## config.mk

```make
export PLATFORM = asap7
export DESIGN_NAME = pic32_spi_slave
export DESIGN_NICKNAME = d
export VERILOG_FILES = /design/src/rtl/pic32_spi_slave.sv
export SDC_FILE = /design/constraint.sdc
export NUM_CORES = 1
export LEC_CHECK = 0
export BUFFER_PORTS_ARGS = -buffer_cell BUFx2_ASAP7_75t_R
export CORE_MARGIN = 0.75
export CORE_UTILIZATION = 58
export CORNER = BC
export CTS_CLUSTER_DIAMETER = 20
export DETAILED_ROUTE_END_ITERATION = 8
export PLACE_DENSITY = 0.81
export SETUP_SLACK_MARGIN = 40.0
export SLEW_MARGIN = 20
export SYNTH_ARGS = -nofsm -noshare
export SYNTH_HDL_FRONTEND = slang
export SYNTH_SLANG_ARGS = --single-unit
```

## constraint.sdc

```tcl
# times in ps, capacitances in fF
create_clock -name clk -period 250 [get_ports clk]
set_input_delay 12.5 -clock clk [delete_from_list [all_inputs] [get_ports clk]]
set_output_delay 12.5 -clock clk [all_outputs]
set_load 1 [all_outputs]
```

## src/rtl/pic32_spi_slave.sv

```systemverilog
// SPI mode-0 slave bridging the PIC32 link onto a byte-wide register bus,
// with auto-incrementing burst access and a level interrupt line back to the PIC32.
module pic32_spi_slave #(
  parameter int         SYNC_STAGES = 2,
  parameter logic [6:0] IRQ_ADDR    = 7'h00
) (
  input  logic       clk,
  input  logic       reset,
  input  logic       spi_sck,
  input  logic       spi_cs_n,
  input  logic       spi_mosi,
  output logic       spi_miso,
  output logic       spi_miso_oe,
  output logic       sint,
  output logic [6:0] reg_addr,
  output logic       reg_read,
  input  logic [7:0] reg_rdata,
  output logic       reg_write,
  output logic [7:0] reg_wdata,
  input  logic       irq_set
);

  typedef enum logic [1:0] {IDLE, CMD, DATA} state_t;

  state_t state, state_nxt;

  logic [SYNC_STAGES-1:0] sck_sr, cs_sr, mosi_sr, vld_sr;
  logic                   sck_sync, cs_sync, mosi_sync, vld_sync;
  logic                   sck_d, cs_d, armed;
  logic                   sck_rise, sck_fall, cs_rise, cs_fall, frame_abort;

  logic [6:0] rx_sr;
  logic [7:0] rx_byte;
  logic [7:0] tx_sr;
  logic [2:0] bit_cnt;
  logic       rw;
  logic       rd_vld_p1;

  logic byte_done, cmd_done, data_done;
  logic rd_req, wr_req, shift_rx, shift_tx;

  // Stage p0: input synchronisers and edge detection
  // CS resets to inactive and is only trusted once a real high level has been
  // seen, so a frame already running when reset lifts is ignored.
  always_ff @(posedge clk or posedge reset) begin
    if (reset) begin
      sck_sr  <= '0;
      cs_sr   <= '1;
      mosi_sr <= '0;
      vld_sr  <= '0;
      sck_d   <= 1'b0;
      cs_d    <= 1'b1;
      armed   <= 1'b0;
    end else begin
      sck_sr  <= {sck_sr[SYNC_STAGES-2:0], spi_sck};
      cs_sr   <= {cs_sr[SYNC_STAGES-2:0], spi_cs_n};
      mosi_sr <= {mosi_sr[SYNC_STAGES-2:0], spi_mosi};
      vld_sr  <= {vld_sr[SYNC_STAGES-2:0], 1'b1};
      sck_d   <= sck_sync;
      cs_d    <= cs_sync;
      if (vld_sync && cs_sync)
        armed <= 1'b1;
    end
  end

  assign sck_sync  = sck_sr[SYNC_STAGES-1];
  assign cs_sync   = cs_sr[SYNC_STAGES-1];
  assign mosi_sync = mosi_sr[SYNC_STAGES-1];
  assign vld_sync  = vld_sr[SYNC_STAGES-1];

  assign sck_rise    = sck_sync & ~sck_d;
  assign sck_fall    = ~sck_sync & sck_d;
  assign cs_rise     = cs_sync & ~cs_d;
  assign cs_fall     = armed & ~cs_sync & cs_d;
  assign frame_abort = cs_rise | cs_fall;

  assign rx_byte   = {rx_sr, mosi_sync};
  assign byte_done = sck_rise && (bit_cnt == 3'd7) && !frame_abort;
  assign cmd_done  = (state == CMD) && byte_done;
  assign data_done = (state == DATA) && byte_done;

  always_ff @(posedge clk or posedge reset) begin
    if (reset)
      state <= IDLE;
    else
      state <= state_nxt;
  end

  always_comb begin
    state_nxt = state;
    if (cs_rise)
      state_nxt = IDLE;
    else if (cs_fall)
      state_nxt = CMD;
    else if (cmd_done)
      state_nxt = DATA;
  end

  always_comb begin
    rd_req      = 1'b0;
    wr_req      = 1'b0;
    shift_rx    = 1'b0;
    shift_tx    = 1'b0;
    spi_miso    = 1'b0;
    spi_miso_oe = ~cs_sync;
    case (state)
      CMD: begin
        shift_rx = sck_rise && !frame_abort;
        rd_req   = cmd_done && rx_byte[7];
      end
      DATA: begin
        shift_rx = sck_rise && !frame_abort;
        shift_tx = sck_fall && (bit_cnt != 3'd0) && !frame_abort;
        rd_req   = data_done && rw;
        wr_req   = data_done && !rw;
        spi_miso = rw ? tx_sr[7] : 1'b0;
      end
      default: ;
    endcase
  end

  // Stage p1: byte assembly, bus strobes and the read-data return path
  // Read data arrives one clk after reg_read and is captured while still in DATA.
  always_ff @(posedge clk or posedge reset) begin
    if (reset) begin
      rx_sr     <= '0;
      tx_sr     <= '0;
      bit_cnt   <= '0;
      rw        <= 1'b0;
      rd_vld_p1 <= 1'b0;
      reg_read  <= 1'b0;
      reg_write <= 1'b0;
      reg_wdata <= '0;
    end else begin
      reg_read  <= rd_req;
      reg_write <= wr_req;
      rd_vld_p1 <= reg_read;
      if (wr_req)
        reg_wdata <= rx_byte;
      if (frame_abort) begin
        rx_sr   <= '0;
        tx_sr   <= '0;
        bit_cnt <= '0;
        rw      <= 1'b0;
      end else begin
        if (shift_rx) begin
          rx_sr   <= rx_byte[6:0];
          bit_cnt <= bit_cnt + 3'd1;
        end
        if (cmd_done)
          rw <= rx_byte[7];
        if (rd_vld_p1 && (state == DATA))
          tx_sr <= reg_rdata;
        else if (shift_tx)
          tx_sr <= {tx_sr[6:0], 1'b0};
      end
    end
  end

  // Reads advance the address before the prefetch strobe; writes advance it after.
  always_ff @(posedge clk or posedge reset) begin
    if (reset)
      reg_addr <= '0;
    else if (cmd_done)
      reg_addr <= rx_byte[6:0];
    else if (data_done && rw)
      reg_addr <= reg_addr + 7'd1;
    else if (reg_write)
      reg_addr <= reg_addr + 7'd1;
  end

  always_ff @(posedge clk or posedge reset) begin
    if (reset)
      sint <= 1'b0;
    else if (irq_set)
      sint <= 1'b1;
    else if (reg_read && (reg_addr == IRQ_ADDR))
      sint <= 1'b0;
  end

endmodule
```

==> results of run 1 <==
worst max-delay path: stages (launching register included):
cell and delay (ps):
DFFASRHQNx1 53, BUFx3 21, AND3x1 12, OR3x1 20, AO21x1 17, NAND2x1 42, NOR2x1 16, AO21x1 19
layout by cell type (no fill, tap or decap), types with 3 or more instances in the layout:
cell type	synthesis	routed
DFFASRHQNx1	51	51
TIEHIx1	1	52
AND2x2	7	7
NOR2x1	11	11
OR3x1	12	12
INVx1	42	42
BUFx2	7	60
OA21x2	9	9
BUFx6f	2	3
AO32x1	4	4
AO21x1	18	18
AND3x1	3	3
NAND2x1	27	27
OAI21x1	6	6
BUFx3	0	11
OA211x2	14	14
AO22x1	4	4
sequential cells by signal, indices dropped and copies added, names as in the netlist, 2 cells and up:
| name | count |
|---|---|
| sck_sr | 2 |
| vld_sr | 2 |
| reg_addr | 7 |
| state | 2 |
| reg_wdata | 8 |
| mosi_sr | 2 |
| tx_sr | 8 |
| rx_sr | 7 |
| bit_cnt | 3 |
| cs_sr | 2 |
layer usage:
layer | up-vias | GRT usage
M7 | - | 0
M4 | 29 | 0.02659
M2 | 1384 | 0.2182
M1 | 979 | -
M3 | 161 | 0.1892
M5 | 0 | 0.02732
M6 | 0 | 0
where the power goes:
part / switching (mW) / internal (mW)
logic: 0.0380 / 0.0273
clock network: 0.0923 / 0.0683
registers: 0.00976 / 0.201
total: 0.140 / 0.296
cell families (layout without fill, tap and decap cells):
group / count (synthesis) / in the layout / synth area share
AOI/OAI and AO/OA: 62 / 62 / 0.1877
xor gates and xnor gates: 3 / 3 / 0.01326
buffers and inverters: 53 / 120 / 0.07637
DFF: 51 / 51 / 0.5330
other: 1 / 52 / 0.001206
and+or+nand+nor: 72 / 72 / 0.1885
Yosys cell counts:
| master | count |
|---|---|
| OR5x1 | 1 |
| NAND2x2 | 1 |
| OR4x2 | 1 |
| OA31x2 | 1 |
| AOI21x1 | 1 |
| AOI22x1 | 1 |
| INVx3 | 1 |
| AO221x2 | 1 |
| AND4x1 | 2 |
| INVx2 | 1 |
| AO21x1 | 18 |
| AO22x1 | 4 |
| NOR2x1 | 11 |
| XNOR2x2 | 1 |
| AND3x1 | 3 |
| NOR3x2 | 1 |
| OR3x1 | 12 |
| AND3x4 | 1 |
| OAI21x1 | 6 |
| TIEHIx1 | 1 |
| AND5x1 | 2 |
| XOR2x2 | 2 |
| AO32x1 | 4 |
| AO21x2 | 2 |
| OAI22x1 | 1 |
| INVx1 | 42 |
| DFFASRHQNx1 | 51 |
| OR4x1 | 1 |
| OA211x2 | 14 |
| OR2x2 | 2 |
| NAND2x1 | 27 |
| AND2x2 | 7 |
| BUFx2 | 7 |
| BUFx6f | 2 |
| OA21x2 | 9 |
path summary, 6_finish.rpt:
check,start,endpoint,slack [ps],depth (start not counted)
worst max-delay path,bit_cnt[0],tx_sr[6],43,7
worst min-delay path,spi_mosi,mosi_sr[0],2,4
worst max register to register,bit_cnt[0],tx_sr[6],43,7
worst min register to register,vld_sr[1],armed,31,1
max in group asynchronous,reset,bit_cnt[0],160,5
min in group asynchronous,reset,reg_wdata[2],13,4
area by class of cell:
class                           count  area [sq um]
Fill cell                         313         16.21
Sequential cell                    51         19.33
Multi-Input combinational cell    137         14.13
Tie cell                           52         2.274
Timing Repair Buffer               68         5.336
Clock buffer                        8        0.7873
Inverter                           44         1.968
Tap cell                           58         1.691
what timing repair did:
item / 4_1_cts / 5_1_grt
setup buffers: 2 / 7
hold endpoints to repair: 18 / 6
endpoints found under the setup margin: 3 / 15
hold buffers: 15 / 6
pin swaps: 0 / 7
==> results.toml, run 1 <==
[setup_path]
start_kind = "flip-flop"
setup.worst_path.end_class = "flip-flop"
critPathKind = "flip-flop to flip-flop"
worstPathMaxFanout = 14
worstPathRequired_ps = 288
cp.arrival_ps = 245

[grt]
grt_pass1_vias = 2339
gr-total-overflow = 0
gr-usage-all-layers = 0.09406
grt_max_degree = 25
grt_pass1_wl_um = 1057

[power_and_ir_drop]
p_per_area_nw_per_um2 = 9590
power_mw = 0.4365
total_leakage_power_nw = 22.57
ir_worst_vdd_mv = 3.337

[floorplanning]
die_h_um = 9.408
die_x_um = 9.408
rows = 29
die_area_sq_um = 88.51
start_util = 0.5876
core_sq_um = 61.73
ios = 34

[run]
drv_cap = 0

[cts]
post_cts_resized = 0
cts.sinks = 51
path_clk_slew_ps = 31
htreeDepth = 2
cts_tree = "built"
clk_path_buf_depth = 2
insertion_delay_ps = 42
cts-buffers-inserted = 5
cts_root_buffer = "BUFx2"

[timing]
fmax_mhz = 4835
skew_ps = 4.747
setup_viol = 0
layout_setup_ws_ps = 43.15
finalCritPeriodShare = 0.8274
setup_tns_ps = 0
slew_headroom = 0.6463
tightest_slew_ps = 113.2
finalCriticalPeriod_ps = 206.8
hold_viol_final = 0
hold_slack_ps = 1.908
finalMaxSlewViolations = 0
rsz0062_at_grt = "false"

[synthesis]
yosys_register_bits = 51
syn_area_sq_um = 36.28
yosysSeqAreaShare = 0.5330
yosys_warnings = 1
synthDistinctLibCells = 35
netlist_instances = 242
yosysTopAreaCellShare = 0.5330
synth_top_area_cell = "DFFASRHQNx1"
synthTopCellsByArea = "DFFASRHQNx1 (53%), NAND2x1 (6.5%), INVx1 (5.1%)"
syn_avg_cell_area_sq_um = 0.1499

[finish]
design_area_sq_um = 45.52
area_delta_synth_final_pct = 25.48
diodes = 0
drive_above_1_share = 0.3361
final_util = 0.7374
layout.nets = 373
stdcell_count = 418

[detailed_routing]
drtIter0Drc = 73
top_layer = "M5"
wl_m3_um = 321
wl_m4_um = 67
wl_m2_um = 227
viasPerCell = 6.108
drtPass1Iterations = 3
drc_errors = 0
drtAntennaViolNets = 0
vias = 2553
wire_per_inst_um = 1.517
routed_wirelength_um = 634

[worst_hold_path]
hold_class = "primary input to flip-flop"

[placement]
dp_slack_ps = 39.17
gp_congestion = 0.5431
dp.cells = 380
placed_cell_area_sq_um = 42.24
dpl.hpwl_um = 450.9
portBuffers = 33

[outcome]
status = "complete, no violations"
Note: power is estimated with default switching activity, not from simulation.
==> inputs of run 2 (changes only) <==
- CORE_UTILIZATION: 58 -> 52
- PLACE_DENSITY: 0.81 -> 0.77
- clock period: 250 -> 190 ps (I/O delays scaled with it)
==> run 2 against run 1 <==
  * The flow now finishes with violations (setup timing)
  * Setup slack got worse by 52 ps
  * Critical endpoint is now reg_addr[4]
  * Power rose by 40%
  * Wire length rose by 19%
  * Combinational power rose by 85%
  * Non-clock buffer count rose by 45
==> results.toml, run 2 (synthesized netlist as in run 1, its figures left out) <==
[floorplanning]
rows = 30
core_sq_um = 67.36
die_x_um = 9.852
start_util = 0.5385
die_area_sq_um = 97.06
die_h_um = 9.852
ios = 34

[grt]
grt_max_degree = 21
grt_pass1_vias = 2728
grt_pass1_wl_um = 1222
gr-usage-all-layers = 0.09721
gr-total-overflow = 0

[setup_path]
worstPathMaxFanout = 8
slowest_delay_ps = 51
cp_cell_sequence = "OR3x1 > OR5x1 > OA31x2 > OAI22x1 > AO32x1 > AO21x2"
worst-path-buf-inv = 0
cp.arrival_ps = 228
cp_slowest_cell = "DFFASRHQNx1"
critPathTopFamily = "compound AO/OA/AOI/OAI gates"
worstPathRequired_ps = 220
critPathKind = "flip-flop to flip-flop"
start_kind = "flip-flop"
setup.worst_path.end_class = "flip-flop"

[finish]
area_delta_synth_final_pct = 41.12
drive_above_1_share = 0.4619
final_common_cell = "BUFx2"
layout.nets = 420
design_area_sq_um = 51.19
stdcell_count = 467
diodes = 0
largestRegisters = "reg_wdata (8), tx_sr (8)"
final_util = 0.7600
mostFrequentLayoutCells = "BUFx2 (64), TIEHIx1 (52), DFFASRHQNx1 (51)"

[run]
drv_cap = 0

[detailed_routing]
drtIter0Drc = 61
drtPass1Iterations = 4
vias = 2827
routed_wirelength_um = 754
viasPerCell = 6.054
drc_errors = 0
wire_per_inst_um = 1.615
drtAntennaViolNets = 0

[power_and_ir_drop]
p_comb_frac = 0.199
ir_worst_vdd_mv = 4.562
p_int_mw = 0.4069
p_sw_mw = 0.2036
p_sw_frac = 0.3335
p_per_area_nw_per_um2 = 11930
clockPowerShare = 0.345
total_leakage_power_nw = 29.68
power_frac_seq = 0.456
power_mw = 0.6105

[placement]
placed_cell_area_sq_um = 44.50
gp_congestion = 0.5763
dp.cells = 402
dp_slack_ps = -3.365
dpl.hpwl_um = 500.8
portBuffers = 33

[timing]
skew_ps = 4.081
setup_tns_ps = -63.30
fmax_mhz = 5039
finalCritPeriodShare = 1.045
rsz0062_at_grt = "true"
setup_viol = 20
hold_slack_ps = 3.141
hold_viol_final = 0
slew_headroom = 0.7623
finalMaxSlewViolations = 0
finalCriticalPeriod_ps = 198.5
tightest_slew_ps = 76.05
layout_setup_ws_ps = -8.462

[cts]
cts-buffers-inserted = 5
htreeDepth = 2
cts_root_buffer = "BUFx2"
cts_tree = "built"
path_clk_slew_ps = 32
insertion_delay_ps = 42
cts.sinks = 51
clk_path_buf_depth = 2

[worst_hold_path]
hold_class = "primary input to flip-flop"

[outcome]
violations = "setup timing"
status = "finished with violations"
[run 2: changes by cell type in the layout (fill, tap and decap cells not counted), sizes merged]
cell	delta
NAND2	+1
INV	+1
AND2	+1
BUF	+44
[run 2: power by group through the flow]
stage	sequential, mW	combinational, mW	clock, mW
2_1_floorplan	0.285	0.0680	0
3_3_place_gp	0.285	0.0830	0
3_5_place_dp	0.285	0.0841	0
4_1_cts	0.278	0.113	0.213
5_1_grt	0.279	0.127	0.222
6_report	0.278	0.121	0.211
[run 2: worst paths after layout]
path	end	from	slack, ps	cells after the start
max	reg_addr[4]	bit_cnt[0]	-8	6
min	tx_sr[0]	reg_rdata[0]	3	4
max reg2reg	reg_addr[4]	bit_cnt[0]	-8	6
min reg2reg	sck_sr[1]	sck_sr[0]	28	1
max in group asynchronous	cs_sr[0]	reset	116	6
min in group asynchronous	rx_sr[3]	reset	14	5
[run 2: metal layers]
| layer | share of wire | GRT usage | vias to the layer above | routed length (um) |
|---|---|---|---|---|
| M4 | 0.094 | 0.02499 | 30 | 71 |
| M7 | 0 | 0 | - | 0 |
| M6 | 0 | 0 | 0 | 0 |
| M2 | 0.32 | 0.1979 | 1536 | 245 |
| M3 | 0.56 | 0.2220 | 186 | 419 |
| M1 | - | - | 1075 | - |
| M5 | 0.024 | 0.02393 | 0 | 18 |
[run 2: worst reg2reg max path: stages, from the launching register on]
cell         delay, ps
DFFASRHQNx1         51
OR3x1               26
OR5x1               30
OA31x2              19
OAI22x1             24
AO32x1              23
AO21x2              13
[run 2: layout make-up]
class,instances,area (sq um)
Tie cell,52,2.274
Inverter,44,2.027
Timing Repair Buffer,113,9.681
Sequential cell,51,19.33
Tap cell,60,1.750
Clock inverter,1,0.08748
Multi-Input combinational cell,139,15.37
Fill cell,315,16.17
Clock buffer,7,0.6707
[run 2: what timing repair did]
action	4_1_cts	5_1_grt
pin swaps	31	8
setup endpoints to repair	38	41
endpoints found under the hold margin	21	1
gates cloned	3	0
gates resized for setup	23	5
setup buffers	19	9
hold buffers	25	1
==> inputs of run 3 (changes only) <==
- SKIP_CTS_REPAIR_TIMING: not set -> 1
==> run 3 against run 2 <==
  * Maximum frequency decreased by 0.51%
  * Power decreased by 0.78%
  * Largest power group unchanged
  * Setup slack got worse by 1.0 ps
  * First-iteration DRC count decreased by 41%
  * Global-route usage decreased by 1.2 points
  * The flow still finishes with violations (setup timing)
  * Utilization decreased by 1.4 points
  * Sequential share of layout area increased by 0.69 points
==> results.toml, run 3 (synthesized netlist as in run 1, its figures left out) <==
[outcome]
status = "finished with violations"
violations = "setup timing"

[setup_path]
setup.worst_path.end_class = "flip-flop"
start_kind = "flip-flop"
critPathKind = "flip-flop to flip-flop"
worstPathRequired_ps = 220
r2r_cells = 6
worstPathMaxFanout = 8
cp.arrival_ps = 229

[cts]
insertion_delay_ps = 43
path_clk_slew_ps = 32
clk_path_buf_depth = 2
cts_tree = "built"
cts.sinks = 51
cts_root_buffer = "BUFx2"
htreeDepth = 2
cts-buffers-inserted = 5

[finish]
n_fill_cell = 331
multi_input_area_sq_um = 15.27
layout.nets = 412
area_delta_synth_final_pct = 38.59
largestRegisters = "reg_wdata (8), tx_sr (8)"
design_area_sq_um = 50.27
diodes = 0
final_util = 0.7463
drive_above_1_share = 0.4511
final_common_cell = "BUFx2"
regArea_sq_um = 19.33
mostFrequentLayoutCells = "BUFx2 (66), TIEHIx1 (52), DFFASRHQNx1 (51)"

[power_and_ir_drop]
power_frac_seq = 0.461
p_sw_mw = 0.2017
total_leakage_power_nw = 28.60
clockPowerShare = 0.347
p_comb_frac = 0.192
p_sw_frac = 0.3329
p_per_area_nw_per_um2 = 12050
p_int_mw = 0.4040
ir_worst_vdd_mv = 4.627
power_mw = 0.6057

[timing]
skew_ps = 4.697
setup_viol = 15
hold_viol_final = 0
slew_headroom = 0.7920
finalMaxSlewViolations = 0
hold_slack_ps = 3.158
layout_setup_ws_ps = -9.484
finalCritPeriodShare = 1.050
setup_tns_ps = -47.60
finalCriticalPeriod_ps = 199.5
rsz0062_at_grt = "true"
fmax_mhz = 5013
tightest_slew_ps = 66.54

[detailed_routing]
wl_m2_um = 236
wl_m4_um = 77
routed_wirelength_um = 708
drc_errors = 0
drtAntennaViolNets = 0
drtPass1Iterations = 4
wl_m3_um = 378
viasPerCell = 6.065
vias = 2784
drtIter0Drc = 36
wire_per_inst_um = 1.542

[floorplanning]
start_util = 0.5385
ios = 34
die_h_um = 9.852
rows = 30
core_sq_um = 67.36
die_x_um = 9.852
die_area_sq_um = 97.06

[placement]
gp_congestion = 0.5763
placed_cell_area_sq_um = 44.50
portBuffers = 33
dpl.hpwl_um = 500.8

[run]
drv_cap = 0

[worst_hold_path]
whs_path_depth = 4
hold_class = "primary input to flip-flop"

[grt]
gr-usage-all-layers = 0.08534
grt_pass1_vias = 2430
grt_max_degree = 21
grt_pass1_wl_um = 1070
gr-total-overflow = 0
[run 3: path summary, 6_finish.rpt]
check / start / to / slack, ps
min: reg_rdata[0] / tx_sr[0] / 3
min reg2reg: sck_sr[0] / sck_sr[1] / 28
min in group asynchronous: reset / rx_sr[5] / 11
max reg2reg: bit_cnt[0] / reg_addr[4] / -9
max: bit_cnt[0] / reg_addr[4] / -9
max in group asynchronous: reset / bit_cnt[0] / 120
[run 3: stage by stage]
step	cells	setup WS [ps]
after CTS	410	-9.898
after global routing	459	-13.67
final	459	-9.484
after global placement	402	-0.6932
after detailed placement	402	-3.365
after floorplan	293	-5.266
[run 3: power by group through the flow]
stage	combinational (mW)	sequential (mW)	clock [mW]
after floorplan	0.0680	0.285	0
after global placement	0.0830	0.285	0
after detailed placement	0.0841	0.285	0
after CTS	0.0843	0.277	0.213
after global routing	0.122	0.280	0.222
final	0.116	0.279	0.210
[run 3: per-layer routing]
metal | vias to the layer above | track usage | share of wire
M7 | - | 0 | 0
M6 | 0 | 0 | 0
M5 | 2 | 0.02306 | 0.021
M4 | 30 | 0.02332 | 0.11
M3 | 202 | 0.1850 | 0.53
M2 | 1491 | 0.1829 | 0.33
M1 | 1059 | - | -
[run 3: cell type report]
cell class / count / share of cell area
flip-flops and latches: 51 / 0.3846
multi-input cells: 139 / 0.3037
repair buffers: 105 / 0.1769
tie cells: 52 / 0.04524
inverters: 44 / 0.03973
well taps: 60 / 0.03480
clock buffers: 7 / 0.01334
clock inverters: 1 / 0.001740
[run 3: worst max-delay path, cell delays in order, from the launching register on]
cell and delay [ps]:
DFFASRHQNx1 53, OR3x1 26, OR5x1 29, OA31x2 19, OAI22x1 24, AO32x1 22, AO21x2 13
